$ cat src/rtl/key_seq_pkg.sv
// Shared state encoding and default parameters for the key-sequence unlock driver.
package key_seq_pkg;

  typedef enum logic [2:0] {
    ST_IDLE     = 3'd0,
    ST_DRIVE    = 3'd1,
    ST_WAIT_ACK = 3'd2,
    ST_DONE     = 3'd3,
    ST_FAIL     = 3'd4
  } state_e;

  localparam int              DEF_INPUT_LEN = 4;
  localparam int              DEF_SEQ_LEN   = 4;
  localparam int              DEF_DEADLINE  = 5;
  localparam int              DEF_MAX_RETRY = 3;
  localparam logic [15:0]     DEF_KEY       = 16'h3A5C;

endpackage

$ cat src/rtl/seq_deadline_timer.sv
// Counts cycles spent waiting for acknowledge; flags the last permitted cycle.
module seq_deadline_timer #(
  parameter int DEADLINE = 5
) (
  input  logic clk,
  input  logic reset,
  input  logic clear,
  input  logic enable,
  output logic expired
);

  localparam int CNT_W = $clog2(DEADLINE + 1);

  logic [CNT_W-1:0] cnt_q, cnt_d;

  // Saturates at DEADLINE so the count can never wrap back into range.
  always_comb begin
    cnt_d = cnt_q;
    if (clear)
      cnt_d = '0;
    else if (enable && (cnt_q < CNT_W'(DEADLINE)))
      cnt_d = cnt_q + CNT_W'(1);
  end

  always_ff @(posedge clk or posedge reset) begin
    if (reset) cnt_q <= '0;
    else       cnt_q <= cnt_d;
  end

  assign expired = enable && !clear && (cnt_q == CNT_W'(DEADLINE - 1));

endmodule

$ cat src/rtl/key_seq_driver.sv
// Drives a packed unlock key onto a locked circuit's inputs, waits for ack,
// and retries a bounded number of times before raising a sticky fail flag.
module key_seq_driver
  import key_seq_pkg::*;
#(
  parameter int                           INPUT_LEN = DEF_INPUT_LEN,
  parameter int                           SEQ_LEN   = DEF_SEQ_LEN,
  parameter logic [SEQ_LEN*INPUT_LEN-1:0] KEY       = DEF_KEY,
  parameter int                           DEADLINE  = DEF_DEADLINE,
  parameter int                           MAX_RETRY = DEF_MAX_RETRY
) (
  input  logic                 clk,
  input  logic                 reset,
  input  logic                 start,
  input  logic                 abort,
  input  logic [INPUT_LEN-1:0] user_in,
  input  logic                 ack,
  output logic [INPUT_LEN-1:0] circ_in,
  output logic                 busy,
  output logic                 done,
  output logic                 fail,
  output logic [((SEQ_LEN > 1) ? $clog2(SEQ_LEN) : 1)-1:0] seq_idx
);

  localparam int IDX_W   = (SEQ_LEN > 1) ? $clog2(SEQ_LEN) : 1;
  localparam int RETRY_W = $clog2(MAX_RETRY + 1);

  state_e               state_q;
  logic [IDX_W-1:0]     seq_idx_q;
  logic [RETRY_W-1:0]   retry_q, retry_d;
  logic                 done_q, fail_q;
  logic                 tmr_expired;
  logic [INPUT_LEN-1:0] key_word;

  seq_deadline_timer #(.DEADLINE(DEADLINE)) u_timer (
    .clk     (clk),
    .reset   (reset),
    .clear   (state_q != ST_WAIT_ACK),
    .enable  (state_q == ST_WAIT_ACK),
    .expired (tmr_expired)
  );

  assign retry_d = (retry_q < RETRY_W'(MAX_RETRY)) ? retry_q + RETRY_W'(1) : retry_q;

  always_ff @(posedge clk or posedge reset) begin
    if (reset) begin
      state_q   <= ST_IDLE;
      seq_idx_q <= '0;
      retry_q   <= '0;
      done_q    <= 1'b0;
      fail_q    <= 1'b0;
    end else begin
      done_q <= 1'b0;
      if (abort) begin
        // fail is deliberately left untouched on abort.
        state_q   <= ST_IDLE;
        seq_idx_q <= '0;
        retry_q   <= '0;
      end else begin
        case (state_q)
          ST_IDLE, ST_FAIL: begin
            if (start) begin
              state_q   <= ST_DRIVE;
              seq_idx_q <= '0;
              retry_q   <= '0;
              fail_q    <= 1'b0;
            end
          end
          ST_DRIVE: begin
            if (seq_idx_q == IDX_W'(SEQ_LEN - 1))
              state_q <= ST_WAIT_ACK;
            else
              seq_idx_q <= seq_idx_q + IDX_W'(1);
          end
          ST_WAIT_ACK: begin
            if (ack) begin
              state_q <= ST_DONE;
              done_q  <= 1'b1;
            end else if (tmr_expired) begin
              retry_q <= retry_d;
              if (retry_d < RETRY_W'(MAX_RETRY)) begin
                state_q   <= ST_DRIVE;
                seq_idx_q <= '0;
              end else begin
                state_q <= ST_FAIL;
                fail_q  <= 1'b1;
              end
            end
          end
          ST_DONE: state_q <= ST_IDLE;
          default: state_q <= ST_IDLE;
        endcase
      end
    end
  end

  always_comb begin
    key_word = '0;
    for (int i = 0; i < SEQ_LEN; i++)
      if (seq_idx_q == IDX_W'(i)) key_word = KEY[i*INPUT_LEN +: INPUT_LEN];
  end

  // Key material only reaches the circuit while the registered state is DRIVE.
  always_comb begin
    circ_in = user_in;
    case (state_q)
      ST_DRIVE:             circ_in = key_word;
      ST_WAIT_ACK, ST_DONE: circ_in = '0;
      default:              circ_in = user_in;
    endcase
  end

  assign busy    = (state_q == ST_DRIVE) || (state_q == ST_WAIT_ACK) || (state_q == ST_DONE);
  assign done    = done_q;
  assign fail    = fail_q;
  assign seq_idx = seq_idx_q;

endmodule
$ cat config.mk
export PLATFORM = asap7
export DESIGN_NAME = key_seq_driver
export DESIGN_NICKNAME = d
export VERILOG_FILES = /design/src/rtl/key_seq_pkg.sv /design/src/rtl/seq_deadline_timer.sv /design/src/rtl/key_seq_driver.sv
export SDC_FILE = /design/constraint.sdc
export NUM_CORES = 1
export LEC_CHECK = 0
export ABC_AREA = 1
export BUFFER_PORTS_ARGS = -buffer_cell BUFx4_ASAP7_75t_R
export CELL_PAD_IN_SITES_DETAIL_PLACEMENT = 0
export CELL_PAD_IN_SITES_GLOBAL_PLACEMENT = 1
export CORE_ASPECT_RATIO = 0.8
export CORE_MARGIN = 1
export CORE_UTILIZATION = 39
export CORNER = BC
export DETAILED_ROUTE_END_ITERATION = 8
export GPL_TIMING_DRIVEN = 0
export PLACE_DENSITY = 0.74
export SKIP_CTS_REPAIR_TIMING = 1
export SYNTH_ARGS = -nofsm -noshare
export SYNTH_HDL_FRONTEND = slang
export SYNTH_HIERARCHICAL = 1
export SYNTH_MINIMUM_KEEP_SIZE = 0
export SYNTH_SLANG_ARGS = --single-unit
$ cat constraint.sdc
# times in ps, capacitances in fF
create_clock -name clk -period 220 [get_ports clk]
set_clock_uncertainty 5 [all_clocks]
set_input_delay 11 -clock clk [delete_from_list [all_inputs] [get_ports clk]]
set_output_delay 11 -clock clk [all_outputs]
set_load 1 [all_outputs]
==> impl_metrics.toml, run 1 <==
[hold_path]
min_path_type = "in -> reg"
hold_depth = 3
hold_end = "seq_idx[1]"
min-delay-start = "abort"

[cells_and_area]
fin_util_pct = 57.9
antenna_cells = 0
final_cells = 198
fin_nets = 170
areaGrowthSynthToFinish_pct = 40.8
layout-drive-gt1-share_pct = 40.6

[yosys]
yosys_warnings = 33
synth_comb_area_leader = "compound AO/OA/AOI/OAI gates"
syn_inst = 109
synth_simple_gate_area_share_pct = 27.8
synth_seq_area_share_pct = 32.5
synth_compound_area_share_pct = 28.9
synth-adder-area-share_pct = 0
ys_ff_latch = 12
synthXorXnorAreaFrac_pct = 0
synth.distinct_cells = 23
postSynthAreaPerCell_um2 = 0.128
synth_area_um2 = 14.0

[worst_setup_path]
worst_ep_arrival_time_ps = 228
r2r-end = "state_q[2]"
criticalPathCategory = "reg -> reg"
required_ps = 234
worst-r2r-cell-count = 10
ff2ff_setup_slack_ps = 6
path_max_fanout = 5
cp-end-kind = "flip-flop"
start_kind = "flip-flop"
rr_startpoint = "state_q[2]"

[timing]
timing.hold.ws_ps = -0.486
slew_headroom_pct = 81.8
slew_viol_final = 0
period_needed_ps = 214
setup_viol_count_final = 0
period_share_pct = 97.2
worst_pin_slew_ps = 58.3
max_freq_mhz = 4680
hold_violations = 2

[detailed_routing]
via_count = 1077
wl_um = 268
antenna_left = 0
drtIter0Drc = 6
wl_m3_um = 127
wl_m4_um = 14
first_pass_iters = 2
post_drt_via_cell_ratio = 5.44
post-route-drc-count = 0
drt-m2-wl_um = 116
wl_per_cell_um = 1.35

[clock_tree]
cts.htree.levels = 1
clkSlewWorstSetupHoldPaths_ps = 18
cts-root-buf = "BUFx2"
cts_buffers = 3
clk_latency_ps = 31
clockBufferDepth = 2
cts_tree = "done"
clkSinkCount = 12

[floorplan]
io_pins = 18
die_x_um = 8.70
die_h_um = 7.36
core_um2 = 34.1
initial_core_util_pct = 41.1
rows = 19
fp.dieArea_um2 = 64.0

[place]
dp_cells = 173
numPortBuffers = 16
place_hpwl_um = 210
gp_congestion = 0.474

[pwr]
power_density_nw_per_um2 = 31600
seq_power_share_pct = 18.9
leakage_uw = 0.0108
swShare_pct = 45.1
p_comb_share_pct = 70.1
totalPowerFinal_uw = 622
intPower_uw = 342
p_sw_uw = 280
peakVddDrop_mv = 5.82
pwr-share-clk_pct = 11.1

[grt]
grt_pass1_vias = 934
grtUsageTotal_pct = 4.99
grt_max_degree = 10
grt-ovfl-total = 0
grt_pass1_wl_um = 404

[job]
cap_violations = 0

[run_status]
status = "finished with violations"
violations = "hold timing"
## cell usage after synthesis
| cell type | count | area (µm²) |
|---|---|---|
| OAI22x1 | 1 | 0.146 |
| BUFx6f | 2 | 0.292 |
| AO22x1 | 4 | 0.525 |
| TIEHIx1 | 2 | 0.0875 |
| NAND3x1 | 2 | 0.321 |
| OR4x1 | 1 | 0.102 |
| AO21x1 | 4 | 0.350 |
| AOI211x1 | 2 | 0.350 |
| NOR2x1 | 9 | 0.787 |
| BUFx3 | 1 | 0.0875 |
| NOR3x2 | 2 | 0.583 |
| INVx1 | 20 | 0.875 |
| AND4x2 | 1 | 0.117 |
| NAND2x2 | 2 | 0.292 |
| INVx2 | 3 | 0.175 |
| OA21x2 | 1 | 0.102 |
| OR2x2 | 1 | 0.0875 |
| AND2x2 | 4 | 0.350 |
| NAND2x1 | 11 | 0.962 |
| DFFASRHQNx1 | 12 | 4.55 |
| AOI21x1 | 5 | 0.583 |
| NOR2x2 | 2 | 0.292 |
| OAI21x1 | 17 | 1.98 |
## routing by layer
layer | vias to the layer above | track usage, % | share of wire [%]
M4 | 15 | 1.41 | 5.2
M3 | 45 | 9.13 | 47
M7 | - | 0 | 0
M1 | 434 | - | -
M2 | 583 | 12.1 | 43
M6 | 0 | 0 | 0
M5 | 0 | 1.73 | 3.7
## critical path: stages, from the launching register on
cell and delay, ps:
DFFASRHQNx1 55, NAND2x2 17, NOR2x2 15, INVx3 9
NOR2x2 8, AND4x2 27, INVx2 8, OAI21x1 18
BUFx6f 17, NAND3x2 8, NAND2x1 9
## final cells by class
| cell class | instances | area [µm²] |
|---|---|---|
| Fill cell | 199 | 14.4 |
| Multi-Input combinational cell | 69 | 8.18 |
| Sequential cell | 12 | 4.55 |
| Timing Repair Buffer | 37 | 3.48 |
| Tap cell | 38 | 1.11 |
| Inverter | 23 | 1.09 |
| Tie cell | 12 | 0.525 |
| Clock buffer | 4 | 0.394 |
| Buffer | 3 | 0.379 |
## state kept, by name, indices dropped and copies added, names as in the netlist
signal and count:
u_timer/cnt_q 3, done 1, retry_q 2, state_q 3, seq_idx 2, fail 1
## how the worst max path moves through the flow
stage | start | end | slack, ps | cells after the start
global route | state_q[2] | state_q[2] | -2 | 10
floorplan | state_q[0] | state_q[0] | 2 | 11
finish | state_q[2] | state_q[2] | 6 | 10
CTS | state_q[0] | retry_q[0] | -13 | 10
global placement | state_q[0] | retry_q[0] | -8 | 10
detailed placement | state_q[0] | retry_q[1] | -10 | 10
## power by group through the flow
stage / Clock (µW) / Sequential, µW / Combinational, µW
after floorplan: 0 / 119 / 266
after global placement: 0 / 121 / 347
after detailed placement: 0 / 122 / 349
after CTS: 70.1 / 120 / 349
after global routing: 72.4 / 119 / 455
final: 68.8 / 118 / 436
## cell families (layout without fill, tap and decap cells)
logic type	count (synthesis)	in the layout
buffers and inverters	26	67
AO/OA/AOI/OAI	34	34
AND/OR/NAND/NOR	35	35
flip-flops	12	12
other	2	12
## layout by cell type, fill, tap and decap left out
cell type,instances
INVx1,18
BUFx3,18
OAI21x1,17
BUFx4,16
DFFASRHQNx1,12
TIEHIx1,12
NAND2x1,11
NOR2x1,7
BUFx2,6
AOI21x1,5
NOR2x2,4
INVx2,4
AO21x1,4
AND2x2,4
AO22x1,4
BUFx6f,3
NAND2x2,2
AOI211x1,2
NOR3x2,2
NAND3x2,1
NAND3x1,1
OR4x1,1
OR2x2,1
OA21x2,1
INVx3,1
BUFx8,1
OAI22x1,1
AND4x2,1
## metrics by stage
step	hold WS [ps]	setup TNS [ps]	worst slack, ps	area [µm²]
2_1_floorplan	-3.28	0	1.90	14.5
3_3_place_gp	19.5	-23.3	-7.87	17.3
3_5_place_dp	20.6	-33.3	-10.2	17.3
4_1_cts	-22.3	-50.1	-13.3	17.7
5_1_grt	0.0446	-5.06	-2.21	19.7
6_report	-0.486	0	6.14	19.7
Power figures use the tool's default switching activity.
==> run 2: changes to the inputs <==
--- a/config.mk
+++ b/config.mk
@@ -13,7 +13,8 @@
 export CORE_MARGIN = 1
-export CORE_UTILIZATION = 39
+export CORE_UTILIZATION = 41
 export CORNER = BC
+export CTS_BUF_LIST = BUFx8_ASAP7_75t_R
 export DETAILED_ROUTE_END_ITERATION = 8
 export GPL_TIMING_DRIVEN = 0
-export PLACE_DENSITY = 0.74
+export PLACE_DENSITY = 0.77
 export SKIP_CTS_REPAIR_TIMING = 1
==> constraint.sdc (replaced) <==
# times in ps, capacitances in fF
create_clock -name clk -period 220 [get_ports clk]
set_clock_uncertainty 5 [all_clocks]
set_input_delay 44 -clock clk [delete_from_list [all_inputs] [get_ports clk]]
set_output_delay 44 -clock clk [all_outputs]
set_load 1 [all_outputs]
==> run 2 against run 1 <==
Effect of this change:
- critical endpoint is now circ_in[1]
- wire length down 6.0%
- the run now ends clean
- critical path type is now reg -> out
- largest cell class unchanged
- fmax shrank 0.95%
- non-clock buffer count decreased by 6
==> impl_metrics.toml, run 2 (synthesis gave the netlist of run 1 again) <==
[floorplan]
rows = 19
core_um2 = 33.2
die_h_um = 7.23
die_x_um = 8.53
io_pins = 18
initial_core_util_pct = 42.1
fp.dieArea_um2 = 61.7

[place]
place_hpwl_um = 211
pre_cts_ws_ps = -10.8
gp_congestion = 0.494
numPortBuffers = 16
postPlaceCellArea_um2 = 17.3

[grt]
use_m2_pct = 13.5
busiest_layer = "M2"
grt_pass1_wl_um = 416
grtUsageTotal_pct = 5.57
grtUsagem3_pct = 9.89
grt_max_degree = 10
grtUsagem4_pct = 1.60
grt-ovfl-total = 0
grt_pass1_vias = 953

[timing]
max_freq_mhz = 4630
slew_headroom_pct = 82.3
setup_viol_count_final = 0
period_share_pct = 98.1
slew_viol_final = 0
worst_pin_slew_ps = 56.6
rsz0062_at_grt = "no"
fin_ws_ps = 4.08
timing.hold.ws_ps = 12.2
hold_violations = 0
period_needed_ps = 216

[worst_setup_path]
critical_path.top_delay_family = "flip-flops"
slowest_stage = "DFFASRHQNx1"
start_kind = "flip-flop"
critPathBufInv = 3
crit_start = "state_q[2]"
required_ps = 171
worst_ep_arrival_time_ps = 167
cp-end-kind = "output pin"
cp_cell_sequence = "BUFx3, NAND3x2, INVx2, AO22x1, BUFx4f"
path_max_fanout = 5
criticalPathCategory = "reg -> out"
rr_startpoint = "state_q[2]"
slowest_delay_ps = 51

[job]
cap_violations = 0

[cells_and_area]
fin_util_pct = 58.5
final_cell_mix = "INVx1 (17), OAI21x1 (17), BUFx3 (16)"
fin_area_um2 = 19.4
layout-drive-gt1-share_pct = 39.2
antenna_cells = 0
areaGrowthSynthToFinish_pct = 39.0
fin_nets = 164
largestRegisters = "state_q: 3 flops, u_timer/cnt_q: 3 flops"

[detailed_routing]
post-route-drc-count = 0
post_drt_via_cell_ratio = 5.43
wl_per_cell_um = 1.32
antenna_left = 0
drtIter0Drc = 12
via_count = 1038
first_pass_iters = 2
wl_um = 252

[pwr]
leakage_uw = 0.0104
peakVddDrop_mv = 7.10
power_density_nw_per_um2 = 33600
totalPowerFinal_uw = 653

[hold_path]
min_path_type = "in -> async"

[clock_tree]
clkSinkCount = 12
clk_latency_ps = 32
cts_tree = "done"
cts.htree.levels = 1
cts_buffers = 3
clkSlewWorstSetupHoldPaths_ps = 9
clockBufferDepth = 2
cts-root-buf = "BUFx8"

[run_status]
status = "finished, final reports clean"
## run 2: cell types whose count changed in the layout (fill, tap and decap cells not counted), sizes merged
cell,before,now
BUF,44,37
## run 2: final cells by class
class                      instances  area, µm²
multi-input combinational         69       8.25
timing repair buffer              31       3.00
tap                               38       1.11
tie                               12      0.525
clock buffer                       3      0.525
inverter                          23       1.11
fill                             177       13.8
buffer                             3      0.379
sequential                        12       4.55
## run 2: path summary, 6_finish.rpt
path / end / slack (ps) / depth (start not counted)
max in group asynchronous: retry_q[0] / 175 / 2
setup / recovery: circ_in[1] / 4 / 5
setup reg to reg: state_q[0] / 11 / 11
min in group clk: done / 27 / 2
hold / removal: u_timer/cnt_q[2] / 12 / 2
hold reg to reg: fail / 42 / 2
## run 2: per-stage QoR
stage          setup TNS, ps  instances
3_3_place_gp           -20.9        173
5_1_grt                    0        191
4_1_cts                 -101        176
6_report                   0        191
3_5_place_dp           -38.0        173
2_1_floorplan              0        119
## run 2: report_power, final
group	switching [µW]	internal [µW]	total, µW
clock network	28.0	61.6	89.6
logic	230	215	445
registers	24.0	95.0	119
total	282	371	653
## run 2: layer usage
layer	vias up	wire length, µm
M2	548	108
M1	421	-
M5	0	12
M3	52	112
M7	-	0
M6	0	0
M4	17	18
==> run 3: changes to the inputs <==
BUFFER_PORTS_ARGS = unset   (was -buffer_cell BUFx4_ASAP7_75t_R)
CORE_UTILIZATION = 45   (was 41)
DONT_BUFFER_PORTS = 1   (was unset)
PLACE_DENSITY = 0.76   (was 0.77)
==> run 3 against run 2 <==
Effect of this change:
- non-clock buffer count fell by 21
- critical path depth rose by 5
- wire length fell by 5.2%
- combinational power fell by 23%
- final cell count fell by 12%
- cell area fell by 11%
- first-iteration DRC count rose by 50%
- sequential cell count did not move
- sequential power barely moved
- highest routed layer unchanged
==> impl_metrics.toml, run 3 (synthesis gave the netlist of run 1 again) <==
[floorplan]
initial_core_util_pct = 46.8
core_um2 = 29.9
io_pins = 18
rows = 18
die_x_um = 8.24
fp.dieArea_um2 = 57.5
die_h_um = 6.99

[place]
gp_congestion = 0.477
numPortBuffers = 0
place_hpwl_um = 202
postPlaceCellArea_um2 = 15.6

[worst_setup_path]
criticalPathCategory = "reg -> reg"
slowest_stage = "DFFASRHQNx1"
critPathMostFrequentCell = "NOR2x2"
cp-end-kind = "flip-flop"
required_ps = 234
rr_startpoint = "state_q[0]"
r2r-end = "fail"
slowest_delay_ps = 55
crit_start = "state_q[0]"
worst_ep_arrival_time_ps = 225
crit_path_end = "fail"
start_kind = "flip-flop"
worst-r2r-cell-count = 10
cp_cell_sequence = "NAND2x2, NOR2x2, INVx3, NOR2x2, AND4x2, INVx2, OAI21x1, BUFx6f, NAND3x1, NAND2x1"
ff2ff_setup_slack_ps = 9
path_max_fanout = 4

[timing]
max_freq_mhz = 4730
period_share_pct = 96.0
worst_pin_slew_ps = 57.8
timing.hold.ws_ps = 5.68
rsz0062_at_grt = "no"
period_needed_ps = 211
fin_setup_tns_ps = 0
slew_viol_final = 0
setup_viol_count_final = 0
hold_violations = 0
slew_headroom_pct = 81.9

[cells_and_area]
antenna_cells = 0
fin_util_pct = 57.7
final_cell_mix = "INVx1 (18), OAI21x1 (17), DFFASRHQNx1 (12), TIEHIx1 (12), NAND2x1 (11)"
largestRegisters = "state_q: 3 flops, u_timer/cnt_q: 3 flops"
areaGrowthSynthToFinish_pct = 23.3
layout-drive-gt1-share_pct = 27.8
fin_nets = 143
final_common_cell = "INVx1"
fillers = 176
fin_area_um2 = 17.3

[detailed_routing]
drtIter0Drc = 18
first_pass_iters = 2
via_count = 957
antenna_left = 0
post_drt_via_cell_ratio = 5.66
post-route-drc-count = 0
wl_um = 239
wl_per_cell_um = 1.41

[grt]
grt_pass1_wl_um = 392
grt-ovfl-total = 0
grt_pass1_vias = 900
grt_max_degree = 10
grtUsageTotal_pct = 5.58

[clock_tree]
clkSlewWorstSetupHoldPaths_ps = 9
clkSinkCount = 12
cts_tree = "done"
cts.htree.levels = 1
clk_latency_ps = 32
cts_buffers = 3
clockBufferDepth = 2
cts-root-buf = "BUFx8"

[hold_path]
min_path_type = "in -> async"

[pwr]
totalPowerFinal_uw = 574
power_density_nw_per_um2 = 33300
peakVddDrop_mv = 5.48
leakage_uw = 0.00860

[job]
cap_violations = 0

[run_status]
status = "finished, final reports clean"
[run 3: area by class of cell]
cell class,instances,area [µm²],area share [%]
Multi-Input combinational cell,69,8.05,46.6
Clock buffer,4,0.700,4.05
Buffer,3,0.379,2.20
Sequential cell,12,4.55,26.4
Tap cell,36,1.05,6.08
Tie cell,12,0.525,3.04
Inverter,23,1.09,6.33
Timing Repair Buffer,10,0.919,5.32
[run 3: stage by stage]
step	std cells	setup WS, ps
4_1_cts	159	-12.4
5_1_grt	169	2.97
6_report	169	8.72
3_5_place_dp	155	-11.2
2_1_floorplan	119	1.90
3_3_place_gp	155	-8.80
[run 3: how the worst min path moves through the flow]
stage	start	endpoint	depth (start not counted)
2_1_floorplan	reset	u_timer/cnt_q[0]	1
3_3_place_gp	reset	u_timer/cnt_q[1]	1
3_5_place_dp	reset	u_timer/cnt_q[0]	1
4_1_cts	reset	u_timer/cnt_q[0]	1
5_1_grt	reset	u_timer/cnt_q[0]	2
6_report	reset	u_timer/cnt_q[0]	2
[run 3: where the power goes]
part	internal, µW	switching [µW]	leakage [µW]
registers	95.0	25.4	0.00124
clock network	81.8	28.6	0.000609
logic	138	205	0.00675
[run 3: routing by layer]
metal,up-vias,global-route usage (%),wire length [µm]
M4,19,3.17,18
M2,519,12.0,98
M3,38,9.78,104
M5,0,2.74,16
M6,0,0,0
M7,-,0,0
M1,381,-,-
[run 3: worst max-delay path: cells and delay by family (launching register included)]
family	cells	cell delay (ps)
simple gates	6	84
compound gates	1	17
buf+inv	3	33
flops	1	55
